===== src/rtl/mem_fifo_pkg.sv =====
// Shared constants and types for the 7-entry FIFO controller that fronts the 8x8 register file.
// Optional build macro used by this slice: MEM_FIFO_DROP_CNT_EN.
package mem_fifo_pkg;

    localparam int DW    = 8;
    localparam int AW    = 3;
    localparam int DEPTH = 7;

    // Address 7 does not exist on the memory, so the pointers wrap before reaching it.
    localparam logic [AW-1:0] MEM_INVALID_ADDR = 3'd7;

    typedef logic [DW-1:0] data_t;
    typedef logic [AW-1:0] addr_t;

endpackage


===== src/rtl/mem_fifo_ptr.sv =====
// Wrapping FIFO pointer: advances on inc and wraps from DEPTH-1 back to 0.
// Used twice by mem_fifo_ctrl, once for the write side and once for the read side.
module mem_fifo_ptr
    import mem_fifo_pkg::*;
(
    input  logic  clock,
    input  logic  reset_n,
    input  logic  inc,
    output addr_t ptr
);

    addr_t r_ptr;

    // NOTE: sequential state is written with <= only, so every flop samples pre-edge values.
    always_ff @(posedge clock or negedge reset_n) begin
        if (!reset_n) begin
            r_ptr <= '0;
        end else if (inc) begin
            r_ptr <= (r_ptr == addr_t'(DEPTH - 1)) ? '0 : r_ptr + addr_t'(1);
        end
    end

    assign ptr = r_ptr;

endmodule


===== src/rtl/mem_fifo_ctrl.sv =====
// Circular-FIFO controller that owns the register-file ports; occupancy lives in count.
// Build macro MEM_FIFO_DROP_CNT_EN adds a saturating drop_cnt output for rejected requests.
module mem_fifo_ctrl
    import mem_fifo_pkg::*;
(
    input  logic       clock,
    input  logic       reset_n,
    input  logic       push,
    input  data_t      push_data,
    output logic       full,
    input  logic       pop,
    output data_t      pop_data,
    output logic       pop_valid,
    output logic       empty,
    output addr_t      count,
    output logic       ovf,
    output logic       unf,
    output logic       mem_write,
    output logic       mem_read,
    output addr_t      mem_addr_w,
    output addr_t      mem_addr_r,
    output data_t      mem_datain,
    input  data_t      mem_dataout
`ifdef MEM_FIFO_DROP_CNT_EN
    ,
    output logic [7:0] drop_cnt
`endif
);

    addr_t r_count;
    logic  r_pop_valid;
    logic  r_ovf;
    logic  r_unf;

    logic  w_full;
    logic  w_empty;
    logic  w_push_acc;
    logic  w_pop_acc;
    logic  w_push_rej;
    logic  w_pop_rej;
    addr_t w_wr_ptr;
    addr_t w_rd_ptr;

    // Acceptance looks only at this cycle's count: no bypass between push and pop.
    assign w_full     = (r_count == addr_t'(DEPTH));
    assign w_empty    = (r_count == '0);
    assign w_push_acc = push & ~w_full;
    assign w_pop_acc  = pop & ~w_empty;
    assign w_push_rej = push & w_full;
    assign w_pop_rej  = pop & w_empty;

    mem_fifo_ptr u_wr_ptr (
        .clock   (clock),
        .reset_n (reset_n),
        .inc     (w_push_acc),
        .ptr     (w_wr_ptr)
    );

    mem_fifo_ptr u_rd_ptr (
        .clock   (clock),
        .reset_n (reset_n),
        .inc     (w_pop_acc),
        .ptr     (w_rd_ptr)
    );

    always_ff @(posedge clock or negedge reset_n) begin
        if (!reset_n) begin
            r_count     <= '0;
            r_pop_valid <= 1'b0;
            r_ovf       <= 1'b0;
            r_unf       <= 1'b0;
        end else begin
            case ({w_push_acc, w_pop_acc})
                2'b10:   r_count <= r_count + addr_t'(1);
                2'b01:   r_count <= r_count - addr_t'(1);
                default: r_count <= r_count;
            endcase
            r_pop_valid <= w_pop_acc;
            r_ovf       <= r_ovf | w_push_rej;
            r_unf       <= r_unf | w_pop_rej;
        end
    end

`ifdef MEM_FIFO_DROP_CNT_EN
    logic [7:0] r_drop_cnt;
    logic [1:0] w_drop_inc;
    logic [8:0] w_drop_sum;

    assign w_drop_inc = {1'b0, w_push_rej} + {1'b0, w_pop_rej};
    assign w_drop_sum = {1'b0, r_drop_cnt} + {7'b0, w_drop_inc};

    always_ff @(posedge clock or negedge reset_n) begin
        if (!reset_n) begin
            r_drop_cnt <= '0;
        end else begin
            r_drop_cnt <= w_drop_sum[8] ? 8'hFF : w_drop_sum[7:0];
        end
    end

    assign drop_cnt = r_drop_cnt;
`endif

    assign mem_write  = w_push_acc;
    assign mem_addr_w = w_wr_ptr;
    assign mem_datain = push_data;
    assign mem_read   = w_pop_acc;
    assign mem_addr_r = w_rd_ptr;

    assign pop_data   = mem_dataout;
    assign pop_valid  = r_pop_valid;
    assign count      = r_count;
    assign full       = w_full;
    assign empty      = w_empty;
    assign ovf        = r_ovf;
    assign unf        = r_unf;

endmodule


===== config.mk =====
export PLATFORM = asap7
export DESIGN_NAME = mem_fifo_ctrl
export DESIGN_NICKNAME = d
export VERILOG_FILES = /design/src/rtl/mem_fifo_pkg.sv /design/src/rtl/mem_fifo_ptr.sv /design/src/rtl/mem_fifo_ctrl.sv
export SDC_FILE = /design/constraint.sdc
export NUM_CORES = 1
export LEC_CHECK = 0
export BUFFER_PORTS_ARGS = -buffer_cell BUFx2_ASAP7_75t_R
export CAP_MARGIN = 20
export CORE_MARGIN = 1
export CORE_UTILIZATION = 44
export CORNER = BC
export DETAILED_ROUTE_END_ITERATION = 10
export PLACE_DENSITY_LB_ADDON = 0.15
export SYNTH_ARGS = -nofsm -noshare
export SYNTH_HDL_FRONTEND = slang
export SYNTH_SLANG_ARGS = --single-unit

===== constraint.sdc =====
# times in ps, capacitances in fF
create_clock -name clock -period 160 [get_ports clock]
set_clock_uncertainty 10 [all_clocks]
set_input_delay 8 -clock clock [delete_from_list [all_inputs] [get_ports clock]]
set_output_delay 8 -clock clock [all_outputs]
set_load 3 [all_outputs]

# Word level (Yosys, flattened, before mapping)
# Index checks and enable logic that the tools add are counted.
[op_classes]
muxes = 3
reduce_logical = 2
n_addsub = 4
eq_ne = 5
bitwise_logic = 8
[op_table]
columns = ["cell", "n"]
rows = [
  ["$add A3 B1 Y3 const B", 3],
  ["$eq A3 B3 Y1 const B", 3],
  ["$mux W3", 2],
  ["$pmux W3 S2", 1],
  ["$and A1 B1 Y1", 4],
  ["$logic_not A3 Y1", 1],
  ["$sub A3 B1 Y3 const B", 1],
  ["$eq A2 B1 Y1 const B", 1],
  ["$eq A2 B2 Y1 const B", 1],
  ["$not A1 Y1", 2],
  ["$or A1 B1 Y1", 2],
  ["$reduce_bool A2 Y1", 1],
]
[totals]
reg_bits = 12
out_inout_bits = 32
wordCells = 28
in_bits = 20

# Logic depth before layout (Yosys ltp)
# Gate-level depths: netlist of run 1.
[depth]
depth_word = 5
ltp_mapped = 5
ltp_nobuf = 4

# Cells and area by module
# From an unflattened synthesis of run 1, not the netlist that was laid out.
[hier_totals]
hier_cells = 91
area_unflattened_um2 = 11.285
[modules_own_cells]
columns = ["module", "cells_per_inst", "instances", "area_each_um2", "seq_area_each_um2"]
rows = [
  ["mem_fifo_ctrl", 59, 1, 6.911, 2.274],
  ["mem_fifo_ptr", 16, 2, 2.187, 1.137],
]

# Worst setup path after synthesis of run 1
# Ideal clock, no wire load.
[synth_path]
kind = "register to register"
start = "register r_count[2], in the netlist count[2]"
end = "register u_wr_ptr.r_ptr[2], in the netlist u_wr_ptr.ptr[2]"
t_required_ps = 135.3
period_less_slack_ps = 153.4
setup_time_ps = 14.7
path_stages_with_launch = 6
n_path_buf = 2
arrival_time_ps = 128.8
path_slack_ps = 6.6
path_cell_list = "DFFASRHQNx1 > BUFx6f > OA31x2 > BUFx6f > AND4x1 > AO21x2"
[synth_via]
elab_chain_cells = 3
[synth_rtl]
columns = ["item", "line_no", "source"]
rows = [
  ["start, declared", "mem_fifo_ctrl.sv:30", "addr_t r_count;"],
  ["start signal, assigned", "mem_fifo_ctrl.sv:74", "2'b10: r_count <= r_count + addr_t'(1);"],
  ["start signal, assigned", "mem_fifo_ctrl.sv:75", "2'b01: r_count <= r_count - addr_t'(1);"],
  ["start signal, assigned", "mem_fifo_ctrl.sv:76", "default: r_count <= r_count;"],
  ["$eq A3 B3 Y1", "mem_fifo_ctrl.sv:45", "assign w_full = (r_count == addr_t'(DEPTH));"],
  ["$not A1 Y1", "mem_fifo_ctrl.sv:47", "assign w_push_acc = push & ~w_full;"],
  ["$and A1 B1 Y1", "mem_fifo_ctrl.sv:47", ""],
  ["named net mem_write", "mem_fifo_ctrl.sv:18", "output logic mem_write,"],
  ["end signal, assigned", "mem_fifo_ptr.sv:19", "r_ptr <= (r_ptr == addr_t'(DEPTH - 1)) ? '0 : r_ptr + addr_t'(1);"],
  ["end, declared", "mem_fifo_ptr.sv:12", "addr_t r_ptr;"],
]
# The timed path passes the listed nets, and every way through them passes these cells.
# A chain may end at the register's enable or synchronous reset.

# Worst setup path after layout of run 1
[layout_path]
start = "register r_count[1], in the netlist count[1]"
end = "output port full"
[layout_via]
elab_chain_cells = 1
[layout_rtl]
columns = ["item", "line_no", "source"]
rows = [
  ["$eq A3 B3 Y1", "mem_fifo_ctrl.sv:45", ""],
  ["end, declared", "mem_fifo_ctrl.sv:10", "output logic full,"],
]
# No other way between the ends.

==> results of run 1 <==
==> cell usage in the layout, fill, tap and decap left out, drive strengths merged, types with 2 or more instances in the layout <==
cell type,netlist,routed
AO21,10,10
TIEHI,1,12
AND2,4,4
BUF,20,43
NAND2,2,2
DFFASRHQN,12,12
OR3,4,4
NOR2,2,2
OA21,5,5
INV,15,15
AND4,2,2
==> sequential cells by signal, summed over array words and instances (netlist names) <==
signal and count:
u_wr_ptr.ptr 3, count 3, u_rd_ptr.ptr 3, pop_valid 1
unf 1, ovf 1
==> repair_timing <==
action                                  in CTS  in global routing
pin swaps                                    4                  3
hold buffers                                 7                  0
endpoints found under the setup margin       4                  7
gates resized for setup                      6                  9
hold endpoints to repair                    17                  0
setup buffers                                6                  2
==> worst max-delay path: stages (launching register included) <==
cell and delay, ps:
DFFASRHQNx1 58, BUFx3 27, NOR3x2 12, BUFx6f 15
==> worst max-delay path by stage <==
stage | start | to | slack (ps) | depth (start not counted)
floorplan | count[2] | u_wr_ptr.ptr[2] | 7 | 5
detailed placement | count[2] | u_rd_ptr.ptr[1] | 5 | 5
global placement | count[2] | u_rd_ptr.ptr[1] | 9 | 5
CTS | count[1] | mem_write | 0.4 | 2
global route | count[2] | mem_read | -5 | 4
finish | count[1] | full | -2 | 3
==> final cells by class <==
type                       count  area [sq um]
multi-input combinational     38          4.34
clock buffer                   4         0.394
tie                           12         0.525
inverter                      15         0.714
fill                         145          9.10
sequential                    12          4.55
timing repair buffer          39          3.47
tap                           36          1.05
==> routing by layer <==
metal | global-route usage (%) | routed length [microns] | part of all wire [%] | vias to the layer above
M1 | - | - | - | 312
M2 | 9.52 | 67 | 31 | 427
M3 | 11.4 | 110 | 51 | 40
M4 | 2.59 | 19 | 8.9 | 51
M5 | 3.67 | 16 | 7.5 | 0
M6 | 0 | 0 | 0 | 0
M7 | 0 | 0 | 0 | -
==> cells by family (layout without fill, tap and decap cells) <==
kind of cell,after synthesis,after routing
and+or+nand+nor,18,18
AOI/OAI and AO/OA,19,19
buffers and inverters,35,58
other,1,12
DFF,12,12
xor gates and xnor gates,1,1
==> per-stage QoR <==
step                      area [sq um]  hold slack (ps)  instances  utilization (%)  setup slack [ps]
after global placement            12.8             2.44        137             53.2              8.91
final                             15.0             1.73        156             62.3             -1.54
after global routing              15.0             4.15        156             62.3             -4.91
after floorplan                   11.6            -18.9         97                -              6.56
after detailed placement          12.8             2.41        137             53.2              5.03
after CTS                         14.6             2.81        154             60.6             0.357
==> power by group <==
part / internal, mW / switching (mW) / leakage (nW)
clock network: 0.0532 / 0.0394 / 0.283
registers: 0.176 / 0.0458 / 1.39
logic: 0.246 / 0.233 / 6.20
total: 0.475 / 0.318 / 7.87
==> summary.md, run 1 <==
| Metric | Value |
|---|---|
| Synth warn | `1` |
| First-pass GRT wire length | `342 microns` |
| Failing checks | `setup timing` |
| Final Hold Viols | `0` |
| Crit path arrival time | `144 ps` |
| Critical path fanouts, max | `5` |
| Core ar. | `24.1 sq um` |
| Vias after detailed routing | `830` |
| Seq cells post-synth | `12` |
| Total GRT Usage | `5.51%` |
| Area share of fa/ha/maj cells after synthesis | `0%` |
| Net count, final | `141` |
| Synth cell count leaders | `BUFx2 (16), INVx1 (13), DFFASRHQNx1 (12)` |
| Drt via density | `5.32` |
| Mean Syn Cell Area | `0.130 sq um` |
| Initial Util | `46.2%` |
| CTS Buffer Depth | `2` |
| Placer Congestion | `0.501` |
| Leak pwr | `7.87 nW` |
| H-tree depth | `1` |
| Hpwl dp | `147 microns` |
| Global route overflow | `0` |
| Area Overhead vs Synth | `34.9%` |
| Die Y | `7.03 microns` |
| Worst r2r src | `count[1]` |
| Vias in the first global route | `793` |
| Total CTS buffers | `3` |
| Worst slew margin | `87.1%` |
| Per-cell routed wire length | `1.37 microns` |
| Worst setup margin | `-1.54 ps` |
| Slew @ Worst Pin | `41.4 ps` |
| DRC violations left | `0` |
| Asr flop ratio synth | `100%` |
| Full die area | `49.5 sq um` |
| FP Rows | `18` |
| CTS sink count | `12` |
| Fraction of layout cells with a size suffix above 1 | `50.8%` |
| Final period util | `101%` |
| Dominant synthesized flop cell | `DFFASRHQNx1` |
| Simple-Gate Fraction of Synth Area | `17.1%` |
| Setup Crit Path Kind | `reg -> out` |
| Largest family of logic cells by synthesized area | `buffers and inverters` |
| Post-synthesis xor/xnor area fraction | `1.44%` |
| CP startpoint kind | `register` |
| Top cells by area, synth | `DFFASRHQNx1 (41%), BUFx2 (10%), AO21x1 (7.1%)` |
| Min Tclk post-route | `162 ps` |
| Largest net degree at the start of global routing | `13` |
| Routed Antenna Nets | `0` |
| Max cap viols | `0` |
| Compound-Gate Fraction of Synth Area | `18.7%` |
| Worst R2R End | `u_wr_ptr.ptr[1]` |
| Worst-case reg-to-reg path depth | `4` |
| # IOs | `52` |
| Area leader, netlist | `DFFASRHQNx1` |
| Post-synthesis cell area | `11.2 sq um` |
| Critical path required time | `142 ps` |
| CTS Root Cell | `BUFx2` |
| Endpoints failing setup | `2` |
| Fmax | `6190 MHz` |
| Most numerous cell in the Yosys netlist | `BUFx2` |
| Final wirelength | `214 microns` |
| Tot Pwr | `0.793 mW` |
| Clock transition at path regs | `18 ps` |
| Status | `finished with violations` |
| RSZ-0062 raised after global routing | `true` |
| IO Port Bufs | `19` |
| Diodes inserted | `0` |
| Setup TNS | `-1.72 ps` |
| TritonCTS clock tree | `built` |
| Initial DRT Pass Iterations | `3` |
| Max Transition Viols Final | `0` |
| Synth top area share | `40.8%` |
| Post-synthesis cell count | `86` |
| Iter 0 DRT Violations | `7` |
| Yosys cell types | `24` |
| PD cells | `52700 nW/um^2` |
| Chip Width | `7.03 microns` |
| Peak supply drop | `18.4 mV` |
| Type of the most critical hold path | `in -> async` |
| Worst Setup End Kind | `output port` |
| Reg-to-reg slack, setup | `1 ps` |
| Sequential area share after synthesis | `40.8%` |
| Worst-Skew Late Latency | `30 ps` |
Power figures use the tool's default switching activity.
==> run 2, diff against run 1 <==
- CORE_ASPECT_RATIO: default -> 0.9
==> summary.md, run 2 (synthesis gave the netlist of run 1 again) <==
| Metric | Value |
|---|---|
| Status | `finished with violations (unchanged)` |
| Failing checks | `setup timing (unchanged)` |
| M3 wire length | `86 microns (was 110 microns)` |
| DR WL M4 | `25 microns (was 19 microns)` |
| Vias in the first global route | `800 (was 793)` |
| Type of the most critical hold path | `in -> async (unchanged)` |
| Hpwl dp | `145 microns (was 147 microns)` |
| Diodes inserted | `0 (unchanged)` |
| Setup Crit Path Kind | `reg -> reg (was reg -> out)` |
| Tot Pwr | `0.791 mW (was 0.793 mW)` |
| Switching portion of total power | `39.1% (was 40.1%)` |
| Routed Antenna Nets | `0 (unchanged)` |
| Leak pwr | `7.95 nW (was 7.87 nW)` |
| Critical path required time | `169 ps (was 142 ps)` |
| TritonCTS clock tree | `built (unchanged)` |
| Combinational fraction of design power | `60.4% (about the same)` |
| Area Overhead vs Synth | `35.3% (was 34.9%)` |
| Reg-to-reg slack, setup | `-2 ps (was 1 ps)` |
| M2 wire length | `70 microns (was 67 microns)` |
| Worst r2r src | `count[1] (unchanged)` |
| Pre-CTS WS | `8.02 ps (was 5.03 ps)` |
| Critical path fanouts, max | `6 (was 5)` |
| Full die area | `49.5 sq um (about the same)` |
| Clock power frac | `11.6% (was 11.7%)` |
| Final Hold Viols | `0 (unchanged)` |
| Vias after detailed routing | `826 (was 830)` |
| CTS Root Cell | `BUFx2 (unchanged)` |
| Chip Width | `7.31 microns (was 7.03 microns)` |
| Placer Congestion | `0.479 (was 0.501)` |
| Commonest non-fill, non-tap cell in the layout | `BUFx2 (unchanged)` |
| Slew @ Worst Pin | `41.4 ps (about the same)` |
| Worst setup margin | `-2.46 ps (was -1.54 ps)` |
| Peak supply drop | `19.7 mV (was 18.4 mV)` |
| CTS Buffer Depth | `2 (unchanged)` |
| RSZ-0062 raised after global routing | `true (unchanged)` |
| Worst-case reg-to-reg path depth | `5 (was 4)` |
| Fraction of layout cells with a size suffix above 1 | `49.2% (was 50.8%)` |
| FP Rows | `17 (was 18)` |
| # IOs | `52 (unchanged)` |
| Layout Cells excl Fill | `156 (unchanged)` |
| Final period util | `102% (was 101%)` |
| Fillers | `127 (was 145)` |
| Final wirelength | `194 microns (was 214 microns)` |
| Min Tclk post-route | `162 ps (about the same)` |
| Clock transition at path regs | `17 ps (was 18 ps)` |
| Net Sw Power | `0.309 mW (was 0.318 mW)` |
| Drt via density | `5.29 (was 5.32)` |
| Iter 0 DRT Violations | `16 (was 7)` |
| Total CTS buffers | `3 (unchanged)` |
| First-pass GRT wire length | `330 microns (was 342 microns)` |
| Die Y | `6.78 microns (was 7.03 microns)` |
| Net count, final | `143 (was 141)` |
| Worst slew margin | `87.1% (about the same)` |
| Worst-Skew Late Latency | `30 ps (about the same)` |
| Worst R2R End | `count[0] (was u_wr_ptr.ptr[1])` |
| Sequential Power Share | `28.1% (was 27.9%)` |
| Global route overflow | `0 (unchanged)` |
| IO Port Bufs | `19 (unchanged)` |
| Total GRT Usage | `5.37% (was 5.51%)` |
| Endpoints failing setup | `3 (was 2)` |
| Max Transition Viols Final | `0 (unchanged)` |
| Max cap viols | `0 (unchanged)` |
| Initial Util | `46.4% (was 46.2%)` |
| Crit path arrival time | `172 ps (was 144 ps)` |
| Per-cell routed wire length | `1.24 microns (was 1.37 microns)` |
| Placed insts | `136 (was 137)` |
| CP startpoint kind | `register (unchanged)` |
| Largest net degree at the start of global routing | `13 (unchanged)` |
| Power Internal | `0.482 mW (was 0.475 mW)` |
| PD cells | `52400 nW/um^2 (was 52700 nW/um^2)` |
| Fmax | `6160 MHz (was 6190 MHz)` |
| Initial DRT Pass Iterations | `4 (was 3)` |
| H-tree depth | `1 (unchanged)` |
| Core ar. | `24.0 sq um (was 24.1 sq um)` |
| CTS sink count | `12 (unchanged)` |
| Worst Setup End Kind | `register (was output port)` |
| DRC violations left | `0 (unchanged)` |
| Commonest non-fill, non-tap cells in the layout | `BUFx2 (23), INVx1 (13), BUFx3 (13) (was BUFx2 (23), BUFx3 (13), DFFASRHQNx1 (12), TIEHIx1 (12), INVx1 (11))` |
| Utilization after layout | `62.8% (was 62.3%)` |
| Setup TNS | `-6.68 ps (was -1.72 ps)` |
run 2: cell types whose count changed in the layout (fill, tap and decap cells not counted), sizes merged:
cell  before  now
BUF       43   45
run 2: worst max-delay path: stages (launching register included):
cell,delay [ps]
DFFASRHQNx1,57
BUFx3,25
BUFx3,15
NAND2x1,6
AO21x1,14
XOR2x2,23
run 2: metrics by stage:
stage | hold WS, ps | cell area, sq um
2_1_floorplan | -18.9 | 11.6
3_3_place_gp | 2.31 | 12.9
3_5_place_dp | 2.32 | 12.9
4_1_cts | 1.08 | 14.6
5_1_grt | 4.00 | 15.1
6_report | 1.15 | 15.1
run 2: worst max path at each step:
stage / start / endpoint / slack (ps) / cells after the start
detailed placement: count[2] / count[0] / 8 / 4
finish: count[1] / count[0] / -2 / 5
global placement: count[2] / count[0] / 11 / 4
CTS: count[1] / full / -3 / 3
global route: count[1] / full / -7 / 3
floorplan: count[2] / u_wr_ptr.ptr[2] / 7 / 5
run 2: routing by layer:
layer	GRT usage, %	vias up	part of all wire, %
M7	0	-	0
M6	0	0	0
M5	2.47	0	6.2
M4	3.41	42	13
M3	9.36	52	44
M2	11.5	415	36
M1	-	317	-
run 2: power by group through the flow:
stage,Combinational (mW),Clock (mW),Sequential [mW]
final,0.478,0.0914,0.222
after global routing,0.496,0.0953,0.225
after CTS,0.445,0.0928,0.222
after detailed placement,0.402,0,0.227
after global placement,0.399,0,0.226
after floorplan,0.334,0,0.212
run 2: area by class of cell:
cell class / instances / area [sq um] / share of cell area [%]
inverters: 15 / 0.685 / 4.54
tie cells: 12 / 0.525 / 3.48
multi-input cells: 38 / 4.21 / 27.9
clock buffers: 4 / 0.394 / 2.61
repair buffers: 41 / 3.73 / 24.7
well taps: 34 / 0.991 / 6.57
flip-flops and latches: 12 / 4.55 / 30.1
run 2: timing repair:
action                     4_1_cts  5_1_grt
resized for setup                8        9
hold endpoints to repair        18        0
setup endpoints to repair        5        9
pin swaps                        5        3
cloned                           0        0
setup buffers                    7        2
hold buffers                     7        0
==> run 3, diff against run 2 <==
- CORE_UTILIZATION: 44 -> 46
- CTS_BUF_LIST: default -> BUFx8_ASAP7_75t_R
==> summary.md, run 3 (synthesis gave the netlist of run 1 again) <==
| Metric | Value |
|---|---|
| Status | `finished with violations (unchanged)` |
| Failing checks | `setup timing (unchanged)` |
| Iter 0 DRT Violations | `25 (was 16)` |
| Final wirelength | `226 microns (was 194 microns)` |
| Worst setup margin | `-0.501 ps (was -2.46 ps)` |
| Delay-heaviest family, CP | `flip-flops (unchanged)` |
| Core ar. | `23.5 sq um (was 24.0 sq um)` |
| H-tree depth | `1 (unchanged)` |
| Chip Width | `7.19 microns (was 7.31 microns)` |
| Critical Path Start | `count[2] (was count[1])` |
| Slew @ Worst Pin | `43.3 ps (was 41.4 ps)` |
| Critical path fanouts, max | `4 (was 6)` |
| Pre-CTS WS | `2.18 ps (was 8.02 ps)` |
| Area Overhead vs Synth | `34.4% (was 35.3%)` |
| Layout Cells excl Fill | `155 (was 156)` |
| Cell repeated most along the worst path | `BUFx3 (unchanged)` |
| CP endpoint | `full (was count[0])` |
| # IOs | `52 (unchanged)` |
| CP startpoint kind | `register (unchanged)` |
| Initial DRT Pass Iterations | `2 (was 4)` |
| CTS Buffer Depth | `2 (unchanged)` |
| Die Y | `6.67 microns (was 6.78 microns)` |
| Hold Worst Slack | `2.49 ps (was 1.15 ps)` |
| Worst Setup End Kind | `output port (was register)` |
| WP buf/inv | `2 (unchanged)` |
| Routed Antenna Nets | `0 (unchanged)` |
| Worst R2R End | `count[1] (was count[0])` |
| Placed insts | `134 (was 136)` |
| M2 wire length | `74 microns (was 70 microns)` |
| Utilization after layout | `63.7% (was 62.8%)` |
| Peak supply drop | `18.9 mV (was 19.7 mV)` |
| Global route overflow | `0 (unchanged)` |
| Critical path required time | `142 ps (was 169 ps)` |
| Leak pwr | `7.81 nW (was 7.95 nW)` |
| Final period util | `100% (was 102%)` |
| Reg-to-reg slack, setup | `0.3 ps (was -2 ps)` |
| Fmax | `6230 MHz (was 6160 MHz)` |
| Max incr delay on CP | `56 ps (was 57 ps)` |
| Max cap viols | `0 (unchanged)` |
| Stages on worst setup path | `3 (was 5)` |
| CTS Root Cell | `BUFx8 (was BUFx2)` |
| First-pass GRT wire length | `340 microns (was 330 microns)` |
| Post-Layout Inst Area | `15.0 sq um (was 15.1 sq um)` |
| Combinational fraction of design power | `54.6% (was 60.4%)` |
| Slowest cell on crit path | `DFFASRHQNx1 (unchanged)` |
| Crit path cell chain | `BUFx3 -> NOR3x1 -> BUFx3 (was BUFx3 -> BUFx3 -> NAND2x1 -> AO21x1 -> XOR2x2)` |
| Clock transition at path regs | `9 ps (was 17 ps)` |
| Worst slew margin | `86.5% (was 87.1%)` |
| Largest net degree at the start of global routing | `13 (unchanged)` |
| RSZ-0062 raised after global routing | `true (unchanged)` |
| TritonCTS clock tree | `built (unchanged)` |
| Worst r2r src | `count[2] (was count[1])` |
| Initial Util | `47.4% (was 46.4%)` |
| DR WL M4 | `20 microns (was 25 microns)` |
| Max Transition Viols Final | `0 (unchanged)` |
| Setup Crit Path Kind | `reg -> out (was reg -> reg)` |
| Worst-case reg-to-reg path depth | `5 (unchanged)` |
| Drt via density | `5.39 (was 5.29)` |
| FP Rows | `17 (unchanged)` |
| Final Hold Viols | `0 (unchanged)` |
| Power Internal | `0.526 mW (was 0.482 mW)` |
| Diodes inserted | `0 (unchanged)` |
| Crit path arrival time | `143 ps (was 172 ps)` |
| Worst-Skew Late Latency | `32 ps (was 30 ps)` |
| Total GRT Usage | `5.88% (was 5.37%)` |
| Net Sw Power | `0.311 mW (was 0.309 mW)` |
| Min Tclk post-route | `161 ps (was 162 ps)` |
| Commonest non-fill, non-tap cell in the layout | `BUFx2 (unchanged)` |
| Fraction of layout cells with a size suffix above 1 | `49.6% (was 49.2%)` |
| Endpoints failing setup | `2 (was 3)` |
| Hpwl dp | `154 microns (was 145 microns)` |
| Sequential Power Share | `26.8% (was 28.1%)` |
| Type of the most critical hold path | `in -> async (unchanged)` |
| Total CTS buffers | `3 (unchanged)` |
| Net count, final | `142 (was 143)` |
| Vias after detailed routing | `836 (was 826)` |
| DRC violations left | `0 (unchanged)` |
| M3 wire length | `110 microns (was 86 microns)` |
| Switching portion of total power | `37.1% (was 39.1%)` |
| Vias in the first global route | `812 (was 800)` |
| Full die area | `48.0 sq um (was 49.5 sq um)` |
| Placer Congestion | `0.490 (was 0.479)` |
| Commonest non-fill, non-tap cells in the layout | `BUFx2 (21), BUFx3 (17), INVx1 (12), DFFASRHQNx1 (12), TIEHIx1 (12) (was BUFx2 (23), INVx1 (13), BUFx3 (13))` |
| IO Port Bufs | `19 (unchanged)` |
| DP Area | `12.6 sq um (was 12.9 sq um)` |
| PD cells | `55900 nW/um^2 (was 52400 nW/um^2)` |
| CTS sink count | `12 (unchanged)` |
| Per-cell routed wire length | `1.46 microns (was 1.24 microns)` |
| Clock power frac | `18.6% (was 11.6%)` |
==> run 3: per-stage QoR <==
| step | total power [mW] | setup TNS, ps |
|---|---|---|
| detailed placement | 0.614 | 0 |
| floorplan | 0.546 | 0 |
| global route | 0.862 | -10.9 |
| CTS | 0.821 | -3.83 |
| global placement | 0.612 | 0 |
| finish | 0.838 | -0.699 |
==> run 3: area by class of cell <==
class	count	area, sq um
Sequential cell	12	4.55
Tap cell	34	0.991
Tie cell	12	0.525
Fill cell	138	8.56
Multi-Input combinational cell	38	4.21
Timing Repair Buffer	40	3.31
Clock buffer	4	0.700
Inverter	15	0.700
==> run 3: worst min-delay path by stage <==
| stage | startpoint | endpoint | slack, ps | cells past startpoint |
|---|---|---|---|---|
| floorplan | reset_n | count[0] | -19 | 0 |
| global placement | reset_n | ovf | 2 | 1 |
| detailed placement | reset_n | ovf | 2 | 1 |
| CTS | reset_n | ovf | 2 | 4 |
| global route | reset_n | count[2] | 5 | 4 |
| finish | reset_n | ovf | 2 | 4 |
==> run 3: what timing repair did <==
action                     4_1_cts  5_1_grt
hold buffers                     7        0
setup endpoints to repair        5        5
resized for setup                5        5
setup buffers                    8        2
pin swaps                        3        3
hold endpoints to repair        17        0
==> run 3: layer usage <==
metal | vias up | global-route usage [%]
M1 | 315 | -
M2 | 435 | 11.4
M3 | 45 | 10.7
M4 | 39 | 3.09
M5 | 2 | 4.15
M6 | 0 | 0
M7 | - | 0
==> run 3: power groups by stage <==
stage	Sequential, mW	Combinational, mW	Clock [mW]
2_1_floorplan	0.212	0.334	0
3_3_place_gp	0.236	0.376	0
3_5_place_dp	0.237	0.376	0
4_1_cts	0.224	0.441	0.156
5_1_grt	0.228	0.473	0.161
6_report	0.225	0.457	0.156
==> run 3: tightest hold or removal path, stage by stage <==
cell and delay, ps:
BUFx2 10, BUFx2 12, BUFx2 12, BUFx2 25
